## src/rtl/wave_display_reader_pkg.sv

```systemverilog
// -----------------------------------------------------------------------------
// wave_display_reader_pkg
//
// Shared definitions for the waveform RAM and its display-side reader.
// The waveform RAM is 512 x 8, split into two 256-sample halves. The capture
// block writes one half while the display block scans the other. Bit 8 of
// the RAM address selects the half.
//
// Contents:
//   - RAM geometry: address width, samples per half, sample width.
//   - Display window geometry: a square window, 512 pixels on a side.
//   - stage1_t: the pipeline record that travels alongside the RAM read.
// -----------------------------------------------------------------------------
package wave_display_reader_pkg;

  // RAM geometry.
  localparam int WAVE_RAM_AW       = 9;
  localparam int WAVE_HALF_SAMPLES = 256;
  localparam int WAVE_SAMPLE_W     = 8;

  // Display window geometry. Each sample spans 2 columns, and each row code
  // spans 2 rows, so 256 samples x 256 levels fill a 512 x 512 window.
  localparam int WAVE_WIN_SIZE = 512;
  localparam int WAVE_COORD_W  = 11;

  // Width of the per-half sample index.
  localparam int WAVE_SI_W = WAVE_RAM_AW - 1;

  typedef logic [WAVE_SAMPLE_W-1:0] sample_t;
  typedef logic [WAVE_SI_W-1:0]     sample_idx_t;
  typedef logic [WAVE_COORD_W-1:0]  coord_t;

  // Pixel context captured in the cycle that the RAM address is issued. It is
  // consumed one cycle later, when read_value is valid for that address.
  typedef struct packed {
    logic        in_win;  // pixel lies inside the display window
    logic        first;   // leftmost window column (ox == 0)
    sample_idx_t si;      // sample index addressed for this pixel
    sample_t     yc;      // row code within the window, top = 0
  } stage1_t;

endpackage : wave_display_reader_pkg

```

## src/rtl/wave_segment_hit.sv

```systemverilog
// -----------------------------------------------------------------------------
// wave_segment_hit
//
// Purely combinational test of whether one display row falls on the vertical
// segment that joins two adjacent samples. The segment covers every level
// from min(prev, cur) to max(prev, cur), and both ends are included. A flat
// segment (prev == cur) therefore hits exactly one level.
//
// The row code counts down the screen, but sample values count up. The code
// is therefore inverted before the compare. Sample 255 then lands on the top
// row code, and sample 0 lands on the bottom row code.
//
// Ports:
//   prev  in  8  sample value at the left end of the segment
//   cur   in  8  sample value at the right end of the segment
//   yc    in  8  row code within the window (0 = top)
//   hit   out 1  row yc lies on the segment
// -----------------------------------------------------------------------------
module wave_segment_hit
  import wave_display_reader_pkg::*;
(
  input  sample_t prev,
  input  sample_t cur,
  input  sample_t yc,
  output logic    hit
);

  sample_t lo;
  sample_t hi;
  sample_t level;

  // NOTE: every signal assigned in always_comb receives a value on every path.
  // This block has no default-free branch, so no latch can be inferred.
  always_comb begin
    level = ~yc;
    if (prev <= cur) begin
      lo = prev;
      hi = cur;
    end else begin
      lo = cur;
      hi = prev;
    end
    hit = (lo <= level) && (level <= hi);
  end

endmodule : wave_segment_hit

```

## src/rtl/wave_display_reader.sv

```systemverilog
// -----------------------------------------------------------------------------
// wave_display_reader
//
// Read side of the double-buffered 512x8 waveform RAM. The block scans the
// half that the capture block has released. The VGA x coordinate selects the
// sample, and the block draws a connected waveform two pixels wide inside a
// 512x512 window.
//
// Pipeline (2-cycle latency from x/y to pixel outputs):
//   C0  read_address = {rd_idx_q, si} is issued combinationally, and the
//       pixel context is captured into stage1.
//   C1  read_value is valid for the stage1 sample. The held prev/cur pair is
//       advanced when a new sample begins, and the lit decision uses the
//       advanced values directly.
//   C2  valid_pixel and r/g/b are registered.
//
// The buffer half (rd_idx_q) only follows read_index while
// wave_display_idle is high. The half can therefore never change while window
// pixels are being scanned.
//
// Ports:
//   clk                in   1   system clock
//   reset              in   1   asynchronous reset, active low
//   x                  in  11   current VGA column
//   y                  in  10   current VGA row
//   valid              in   1   x/y inside the visible area
//   read_index         in   1   half released by the writer for display
//   read_value         in   8   RAM data, valid 1 cycle after read_address
//   read_address       out  9   {rd_idx_q, sample index}
//   valid_pixel        out  1   pixel lies on the waveform
//   r, g, b            out  8   pixel colour (WAVE_COLOR when lit, else 0)
//   wave_display_idle  out  1   scan is outside the window rows; swap allowed
// -----------------------------------------------------------------------------
module wave_display_reader
  import wave_display_reader_pkg::*;
#(
  parameter int          X_START    = 256,
  parameter int          Y_START    = 0,
  parameter logic [23:0] WAVE_COLOR = 24'hFFFFFF
)(
  input  logic        clk,
  input  logic        reset,
  input  logic [10:0] x,
  input  logic [9:0]  y,
  input  logic        valid,
  input  logic        read_index,
  input  logic [7:0]  read_value,
  output logic [8:0]  read_address,
  output logic        valid_pixel,
  output logic [7:0]  r,
  output logic [7:0]  g,
  output logic [7:0]  b,
  output logic        wave_display_idle
);

  localparam coord_t WIN_SIZE = coord_t'(WAVE_WIN_SIZE);
  localparam coord_t X_OFS    = coord_t'(X_START);
  localparam coord_t Y_OFS    = coord_t'(Y_START);

  // ---------------------------------------------------------------------------
  // C0: window membership and address generation
  // ---------------------------------------------------------------------------
  coord_t  ox;
  coord_t  oy;
  logic    in_win;
  logic    rd_idx_q;
  stage1_t s1_d;
  stage1_t s1_q;

  // Unsigned 11-bit offsets. Coordinates left of or above the window wrap to
  // large values, so a single "< WIN_SIZE" test covers both edges.
  always_comb begin
    ox        = x - X_OFS;
    oy        = {1'b0, y} - Y_OFS;
    in_win    = valid && (ox < WIN_SIZE) && (oy < WIN_SIZE);
    s1_d.in_win = in_win;
    s1_d.first  = (ox == '0);
    s1_d.si     = ox[WAVE_SI_W:1];
    s1_d.yc     = oy[WAVE_SI_W:1];
  end

  // The address keeps tracking x outside the window. Those reads are
  // harmless, because nothing outside the window is lit.
  assign read_address = {rd_idx_q, s1_d.si};

  // NOTE: the reset here is asynchronous and active low. Every register in
  // this block is cleared on reset, because the design holds only a few
  // pipeline flops and no memory array.
  always_ff @(posedge clk or negedge reset) begin
    if (!reset) begin
      s1_q <= '0;
    end else begin
      // NOTE: sequential state uses non-blocking assignments only. All
      // flops then sample their pre-edge values, whatever the block order.
      s1_q <= s1_d;
    end
  end

  // ---------------------------------------------------------------------------
  // C1: sample pair tracking and segment hit test
  // ---------------------------------------------------------------------------
  sample_t     held_prev_q;
  sample_t     held_cur_q;
  sample_idx_t last_si_q;
  logic        new_si;
  sample_t     prev_eff;
  sample_t     cur_eff;
  logic        seg_hit;
  logic        lit;

  // A new sample begins when the index changes, or at the start of a row.
  // At a row start, prev is forced equal to cur. This stops a line being drawn
  // from the last sample of the previous row.
  always_comb begin
    new_si   = s1_q.first || (s1_q.si != last_si_q);
    prev_eff = held_prev_q;
    cur_eff  = held_cur_q;
    if (new_si) begin
      prev_eff = s1_q.first ? read_value : held_cur_q;
      cur_eff  = read_value;
    end
  end

  always_ff @(posedge clk or negedge reset) begin
    if (!reset) begin
      held_prev_q <= '0;
      held_cur_q  <= '0;
      last_si_q   <= '0;
    end else if (new_si) begin
      held_prev_q <= prev_eff;
      held_cur_q  <= cur_eff;
      last_si_q   <= s1_q.si;
    end
  end

  wave_segment_hit u_segment_hit (
    .prev (prev_eff),
    .cur  (cur_eff),
    .yc   (s1_q.yc),
    .hit  (seg_hit)
  );

  assign lit = s1_q.in_win && seg_hit;

  // ---------------------------------------------------------------------------
  // C2: registered pixel outputs
  // ---------------------------------------------------------------------------
  always_ff @(posedge clk or negedge reset) begin
    if (!reset) begin
      valid_pixel <= 1'b0;
      r           <= '0;
      g           <= '0;
      b           <= '0;
    end else begin
      valid_pixel <= lit;
      {r, g, b}   <= lit ? WAVE_COLOR : 24'h0;
    end
  end

  // ---------------------------------------------------------------------------
  // Idle flag and buffer-half select
  // ---------------------------------------------------------------------------
  // Idle is high whenever no visible window row is being scanned. The half is
  // sampled only while idle is high, which freezes it for the whole window
  // frame. A read_index change in the same cycle that idle drops is therefore
  // not captured until the next idle period.
  always_ff @(posedge clk or negedge reset) begin
    if (!reset) begin
      wave_display_idle <= 1'b0;
      rd_idx_q          <= 1'b0;
    end else begin
      wave_display_idle <= !valid || (oy >= WIN_SIZE);
      if (wave_display_idle) begin
        rd_idx_q <= read_index;
      end
    end
  end

endmodule : wave_display_reader

```

## config.mk

```make
export PLATFORM = asap7
export DESIGN_NAME = wave_display_reader
export DESIGN_NICKNAME = d
export VERILOG_FILES = /design/src/rtl/wave_display_reader_pkg.sv /design/src/rtl/wave_segment_hit.sv /design/src/rtl/wave_display_reader.sv
export SDC_FILE = /design/constraint.sdc
export NUM_CORES = 1
export LEC_CHECK = 0
export ABC_AREA = 1
export BUFFER_PORTS_ARGS = -buffer_cell BUFx3_ASAP7_75t_R
export CORE_MARGIN = 0.75
export CORE_UTILIZATION = 30
export CORNER = BC
export CTS_BUF_LIST = BUFx8_ASAP7_75t_R BUFx16f_ASAP7_75t_R
export CTS_CLUSTER_SIZE = 14
export DETAILED_ROUTE_END_ITERATION = 16
export GPL_ROUTABILITY_DRIVEN = 0
export HOLD_SLACK_MARGIN = 12.0
export PLACE_DENSITY = 0.6
export SLEW_MARGIN = 20
export SYNTH_ARGS = -nofsm -noshare
export SYNTH_HDL_FRONTEND = slang
export SYNTH_SLANG_ARGS = --single-unit
```

## constraint.sdc

```tcl
# times in ps, capacitances in fF
create_clock -name clk -period 400 [get_ports clk]
set_input_delay 40 -clock clk [delete_from_list [all_inputs] [get_ports clk]]
set_output_delay 40 -clock clk [all_outputs]
set_load 5 [all_outputs]
```

==> results of run 1 <==
-- path summary, 6_finish.rpt --
| path | slack [ps] | to | from | cells after the start |
|---|---|---|---|---|
| worst max-delay path | 10 | b[6] | s1_q[14] | 23 |
| worst min-delay path | 9 | held_cur_q[0] | reset | 1 |
| worst max register to register | 10 | b[6] | s1_q[14] | 23 |
| worst min register to register | 36 | last_si_q[3] | s1_q[11] | 1 |
| max in group asynchronous | 356 | s1_q[16] | reset | 1 |
| min in group clk | 18 | s1_q[16] | x[0] | 3 |
-- critical path: stages, from the launching register on --
cell	delay, ps
DFFASRHQNx1	52
XOR2x2	32
NOR2x2	10
NAND3x2	21
NOR2x2	21
BUFx3	18
NAND2x1	8
NAND2x1	14
XOR2x1	13
NOR2x1	12
NAND2x1	16
NOR2x2	11
AOI21x1	14
BUFx6f	18
BUFx12f	15
NOR2x2	11
INVx2	9
BUFx3	14
NAND3x1	8
NAND3x1	12
OAI21x1	10
AOI21x1	11
NOR2x1	10
NOR2x1	8
-- through the flow --
| step | hold slack [ps] | std cells | power, mW | setup WS (ps) |
|---|---|---|---|---|
| after global placement | 36.5 | 620 | 0.340 | 3.27 |
| after detailed placement | 37.5 | 620 | 0.342 | -0.802 |
| after CTS | 17.2 | 670 | 0.481 | 0.983 |
| after floorplan | 23.1 | 482 | 0.311 | 4.31 |
| final | 9.00 | 701 | 0.504 | 9.99 |
| after global routing | 17.0 | 701 | 0.524 | -4.37 |
-- kinds of logic after synthesis --
| logic type | Yosys count |
|---|---|
| buf+inv | 108 |
| xor+xnor | 22 |
| other cells | 1 |
| compound gates | 87 |
| flops | 45 |
| simple gates | 175 |
-- area by class of cell --
type | instances | area, um^2 | share of cell area [%]
tie cells | 45 | 1.97 | 2.73
multi-input cells | 285 | 31.8 | 44.1
well taps | 98 | 2.86 | 3.96
inverters | 65 | 2.99 | 4.14
flip-flops and latches | 45 | 17.1 | 23.7
clock buffers | 5 | 0.875 | 1.21
repair buffers | 155 | 14.1 | 19.5
clock inverters | 3 | 0.496 | 0.687
-- state kept, by name, indices dropped and copies added, names as in the netlist --
| register | flops |
|---|---|
| b | 1 |
| held_cur_q | 8 |
| held_prev_q | 8 |
| last_si_q | 8 |
| rd_idx_q | 1 |
| s1_q | 18 |
| wave_display_idle | 1 |
-- power groups by stage --
stage	Sequential [mW]	Clock [mW]	Combinational, mW
2_1_floorplan	0.151	0	0.161
3_3_place_gp	0.151	0	0.188
3_5_place_dp	0.152	0	0.191
4_1_cts	0.149	0.133	0.199
5_1_grt	0.149	0.139	0.236
6_report	0.148	0.131	0.225
-- metal layers --
metal | global-route usage, % | up-vias | routed length, um
M7 | 0 | - | 0
M6 | 0 | 0 | 0
M5 | 1.68 | 0 | 36
M4 | 1.65 | 49 | 59
M3 | 13.2 | 154 | 574
M2 | 11.5 | 2042 | 396
M1 | - | 1588 | -
-- layout by cell type, fill, tap and decap left out, types with 4 or more instances in the layout --
cell / netlist / routed
AO21x1: 10 / 10
NAND2x1: 78 / 72
INVx2: 6 / 7
NAND3x1: 11 / 10
NAND2x2: 6 / 12
AOI21x1: 36 / 36
DFFASRHQNx1: 45 / 45
NOR2x2: 9 / 13
BUFx3: 2 / 107
XNOR2x2: 6 / 6
TIEHIx1: 1 / 45
BUFx6f: 5 / 8
BUFx2: 34 / 36
OAI21x1: 39 / 39
INVx1: 59 / 57
XOR2x2: 13 / 13
NOR2x1: 57 / 54
BUFx8: 0 / 5
AND2x2: 7 / 4
-- timing repair --
item,CTS,global route
setup buffers,7,26
gates cloned,0,5
hold buffers,35,0
resized for setup,0,32
pin swaps,1,36
hold endpoints to repair,19,0
endpoints found under the setup margin,1,1
==> impl_metrics.csv, run 1 <==
group,metric,value,unit
status,run_status,"complete, no violations",
floorplan,initial_utilization,30.7,%
power,p_sw_share,40.4,%
synth,syn_area_per_cell,0.125,um^2
drt,dr.first_iter.drc_count,50,
drt,drt_pass1_iterations,2,
clocking,numCtsBuffers,5,
clocking,clk_latency,39,ps
timing,maxClockFrequency,2560,MHz
synth,synthFlopType,"DFFASRHQNx1",
synth,ys_seq_area_share,31.2,%
drt,drc,0,
critical_path,critPathArrivalTime,415,ps
floorplan,die_area,225,um^2
power,total_leakage_power,41.5,nW
timing,fin_skew,2.71,ps
synth,yosys.area_share.adder,0,%
floorplan,die_h,15.0,um
synth,synth.most_common_cell,"NAND2x1",
floorplan,ioPinCount,68,
power,clockPowerShare,25.9,%
clocking,cts_tree,"built",
synth,synth-compound-area-share,18.0,%
power,power_density,6990,nW/um^2
hold_path,hold_path.class,"primary input to async pin",
power,comb_power_share,44.6,%
floorplan,core,178,um^2
timing,rsz0062_at_grt,"yes",
timing,fin_crit,390,ps
global_route,groute.usage.overall,5.82,%
drt,drt-total-wl,1.07,mm
final_layout,diodes,0,
clocking,ctsLongestPathBuffers,2,
synth,syn_area,54.6,um^2
clocking,ctsHtreeMaxLevel,2,
drt,vias,3833,
timing,slew_violations,0,
synth,synth.distinct_cells,25,
synth,synth_top_area_share,31.2,%
critical_path,cp.required,425,ps
global_route,grt_pass1_vias,3872,
synth,ys_warn_count,1,
timing,setup_violations,0,
final_layout,layout-drive-gt1-share,37.5,%
synth,synth-seq-cells,45,
critical_path,crit_path_start_kind,"flip-flop",
synth,async_reset_ff_share,100,%
floorplan,rows,49,
run,drv_cap,0,
synth,syn_inst,438,
timing,max_slew.worst_pin.slew,128,ps
timing,fin_crit_sh,97.5,%
power,peakVddDrop,2.12,mV
critical_path,crit_path_end_kind,"flip-flop",
final_layout,finalNetCount,635,
timing,slew_headroom,60.0,%
synth,synth-xor-area-share,6.54,%
drt,via_per_inst,5.47,
final_layout,fill_cells,892,
synth,yosys.area_share.simple,31.7,%
critical_path,path_max_fanout,6,
clocking,root_buffer,"BUFx8",
global_route,gr-total-overflow,0,
synth,synth_top_area_cell,"DFFASRHQNx1",
final_layout,area_delta_synth_final,32.0,%
synth,synth.top_cells.by_count,"NAND2x1, INVx1, NOR2x1",
power,p_int,0.301,mW
global_route,grt_max_degree,46,
final_layout,fin_util,40.5,%
final_layout,finalInstanceArea,72.1,um^2
place,portBuffers,66,
clocking,cts.sinks,45,
timing,setup_tns,0,ps
place,place_area,63.1,um^2
synth,synth_comb_area_leader,"simple AND/OR/NAND/NOR gates",
timing,hold_violations,0,
synth,netlist_top_cells_area,"DFFASRHQNx1, NAND2x1, NOR2x1",
power,p_sw,0.203,mW
floorplan,die_x,15.0,um
drt,final_antenna_net_count,0,
drt,wire_per_inst,1.52,um
clocking,clk_pin_slew_worst_paths,16,ps
power,power_frac_seq,29.4,%
place,post-dp-hpwl,798,um
global_route,grt_pass1_wl,1.71,mm
critical_path,crit_type,"flip-flop to flip-flop",
Power figures use the tool's default switching activity.
==> inputs of run 2 (changes only) <==
--- a/config.mk
+++ b/config.mk
@@ -14,8 +14,9 @@
 export CTS_CLUSTER_SIZE = 14
 export DETAILED_ROUTE_END_ITERATION = 16
 export GPL_ROUTABILITY_DRIVEN = 0
-export HOLD_SLACK_MARGIN = 12.0
-export PLACE_DENSITY = 0.6
+export HOLD_SLACK_MARGIN = 15.0
+export PLACE_DENSITY = 0.59
+export SETUP_SLACK_MARGIN = 20.0
 export SLEW_MARGIN = 20
 export SYNTH_ARGS = -nofsm -noshare
 export SYNTH_HDL_FRONTEND = slang
==> run 2 against run 1 <==
Against the previous run: sequential power barely moved; non-clock buffer count fell by 30; clock skew fell by 0.54 ps; maximum frequency fell by 1.3%; die area did not move.
==> impl_metrics.csv, run 2 (synthesis results as in run 1) <==
group,metric,value,unit
run,drv_cap,0,
floorplan,die_h,15.0,um
final_layout,largest_register_ffs,18,
critical_path,crit_path_start_kind,"flip-flop",
drt,via_per_inst,5.45,
timing,fin_crit,395,ps
global_route,gr-total-overflow,0,
power,power,0.470,mW
critical_path,cp.required,424,ps
clocking,root_buffer,"BUFx8",
drt,drc,0,
final_layout,diodes,0,
timing,fin_hold_ws,14.5,ps
clocking,ctsHtreeMaxLevel,2,
critical_path,path_max_fanout,16,
floorplan,initial_utilization,30.7,%
place,portBuffers,66,
clocking,cts.sinks,45,
power,total_leakage_power,36.8,nW
timing,setup_violations,0,
timing,maxClockFrequency,2530,MHz
floorplan,rows,49,
floorplan,die_x,15.0,um
place,post-dp-hpwl,773,um
status,run_status,"complete, no violations",
timing,hold_violations,0,
final_layout,top_register,"s1_q",
clocking,ctsLongestPathBuffers,2,
timing,slew_headroom,63.2,%
timing,fin_skew,2.17,ps
drt,drt_pass1_iterations,3,
final_layout,layout_commonest_cell,"BUFx3",
floorplan,die_area,225,um^2
global_route,groute.usage.overall,5.49,%
timing,max_slew.worst_pin.slew,118,ps
clocking,clk_latency,38,ps
clocking,clk_pin_slew_worst_paths,14,ps
final_layout,finalNetCount,604,
floorplan,core,178,um^2
timing,rsz0062_at_grt,"yes",
floorplan,ioPinCount,68,
critical_path,crit_path_end_kind,"flip-flop",
timing,slew_violations,0,
drt,vias,3645,
global_route,grt_pass1_vias,3793,
global_route,grt_pass1_wl,1.62,mm
critical_path,critPathArrivalTime,419,ps
final_layout,final_cell_mix,"BUFx3, NAND2x1, INVx1",
power,peakVddDrop,2.22,mV
critical_path,crit_type,"flip-flop to flip-flop",
timing,fin_crit_sh,98.8,%
hold_path,hold_path.class,"primary input to async pin",
drt,wire_per_inst,1.43,um
drt,final_antenna_net_count,0,
drt,dr.first_iter.drc_count,39,
power,power_density,6970,nW/um^2
drt,drt-total-wl,960,um
final_layout,area_delta_synth_final,23.5,%
clocking,cts_tree,"built",
global_route,grt_max_degree,46,
clocking,numCtsBuffers,5,
final_layout,layout-drive-gt1-share,32.2,%
final_layout,fill_cells,888,
## run 2: changes by cell type in the layout (fill, tap and decap cells not counted), moves of 2 or more
cell and change:
NOR2x2 -3, AND2x4 -3, NAND2x1 +5, BUFx6f -2, BUFx12f -3, BUFx3 -24, NOR2x1 +2, AND2x2 +3
NAND2x2 -5
## run 2: metal layers
| layer | vias up | global-route usage (%) | wire length [um] |
|---|---|---|---|
| M2 | 1953 | 10.6 | 364 |
| M5 | 0 | 1.61 | 37 |
| M4 | 48 | 1.68 | 49 |
| M3 | 117 | 12.5 | 509 |
| M1 | 1527 | - | - |
| M7 | - | 0 | 0 |
| M6 | 0 | 0 | 0 |
## run 2: timing repair
action	in CTS	in global routing
pin swaps	1	0
resized for setup	4	0
hold buffers	35	0
cloned	0	0
hold endpoints to repair	19	0
endpoints found under the setup margin	1	1
setup buffers	4	0
## run 2: final timing paths
check,startpoint,slack (ps),cells after the start,endpoint
worst max register to register,s1_q[10],5,22,b[6]
worst min register to register,s1_q[9],37,1,last_si_q[1]
worst min-delay path,reset,15,1,held_cur_q[0]
min in group clk,read_value[0],17,3,held_cur_q[0]
worst max-delay path,s1_q[10],5,22,b[6]
max in group asynchronous,reset,360,1,last_si_q[3]
## run 2: cell type report
type,count,area (um^2),area share [%]
Multi-Input combinational cell,284,30.8,45.7
Sequential cell,45,17.1,25.3
Timing Repair Buffer,125,10.8,16.0
Inverter,65,2.95,4.36
Tap cell,98,2.86,4.23
Tie cell,45,1.97,2.92
Clock buffer,5,0.875,1.30
Clock inverter,2,0.175,0.259
## run 2: power breakdown
group	total, mW	switching [mW]	internal [mW]
logic	0.200	0.119	0.0812
clock network	0.122	0.0620	0.0602
registers	0.148	0.00763	0.141
total	0.470	0.188	0.282
## run 2: worst max-delay path, stage by stage (launching register included)
cell	delay [ps]
DFFASRHQNx1	45
XOR2x2	28
NOR2x1	6
AND2x2	18
BUFx6f	18
NAND2x2	12
BUFx3	21
NAND2x2	9
NAND2x2	11
XNOR2x2	26
NAND2x1	13
NOR2x1	16
NAND2x1	13
AOI21x1	14
BUFx6f	22
AND2x2	24
OAI21x1	15
OAI21x1	12
NOR2x1	10
NAND2x1	9
NOR2x1	9
NOR2x1	10
NOR2x1	8
## run 2: per-stage QoR
stage / cell area, um^2 / std cells / utilization [%] / setup slack (ps) / TNS (ps)
after floorplan: 56.8 / 482 / - / 4.45 / 0
after global placement: 63.4 / 623 / 35.6 / 3.52 / 0
after detailed placement: 63.4 / 623 / 35.6 / -0.256 / -0.256
after CTS: 67.5 / 669 / 37.9 / 7.42 / 0
after global routing: 67.5 / 669 / 37.9 / -10.8 / -10.8
final: 67.5 / 669 / 37.9 / 4.87 / 0
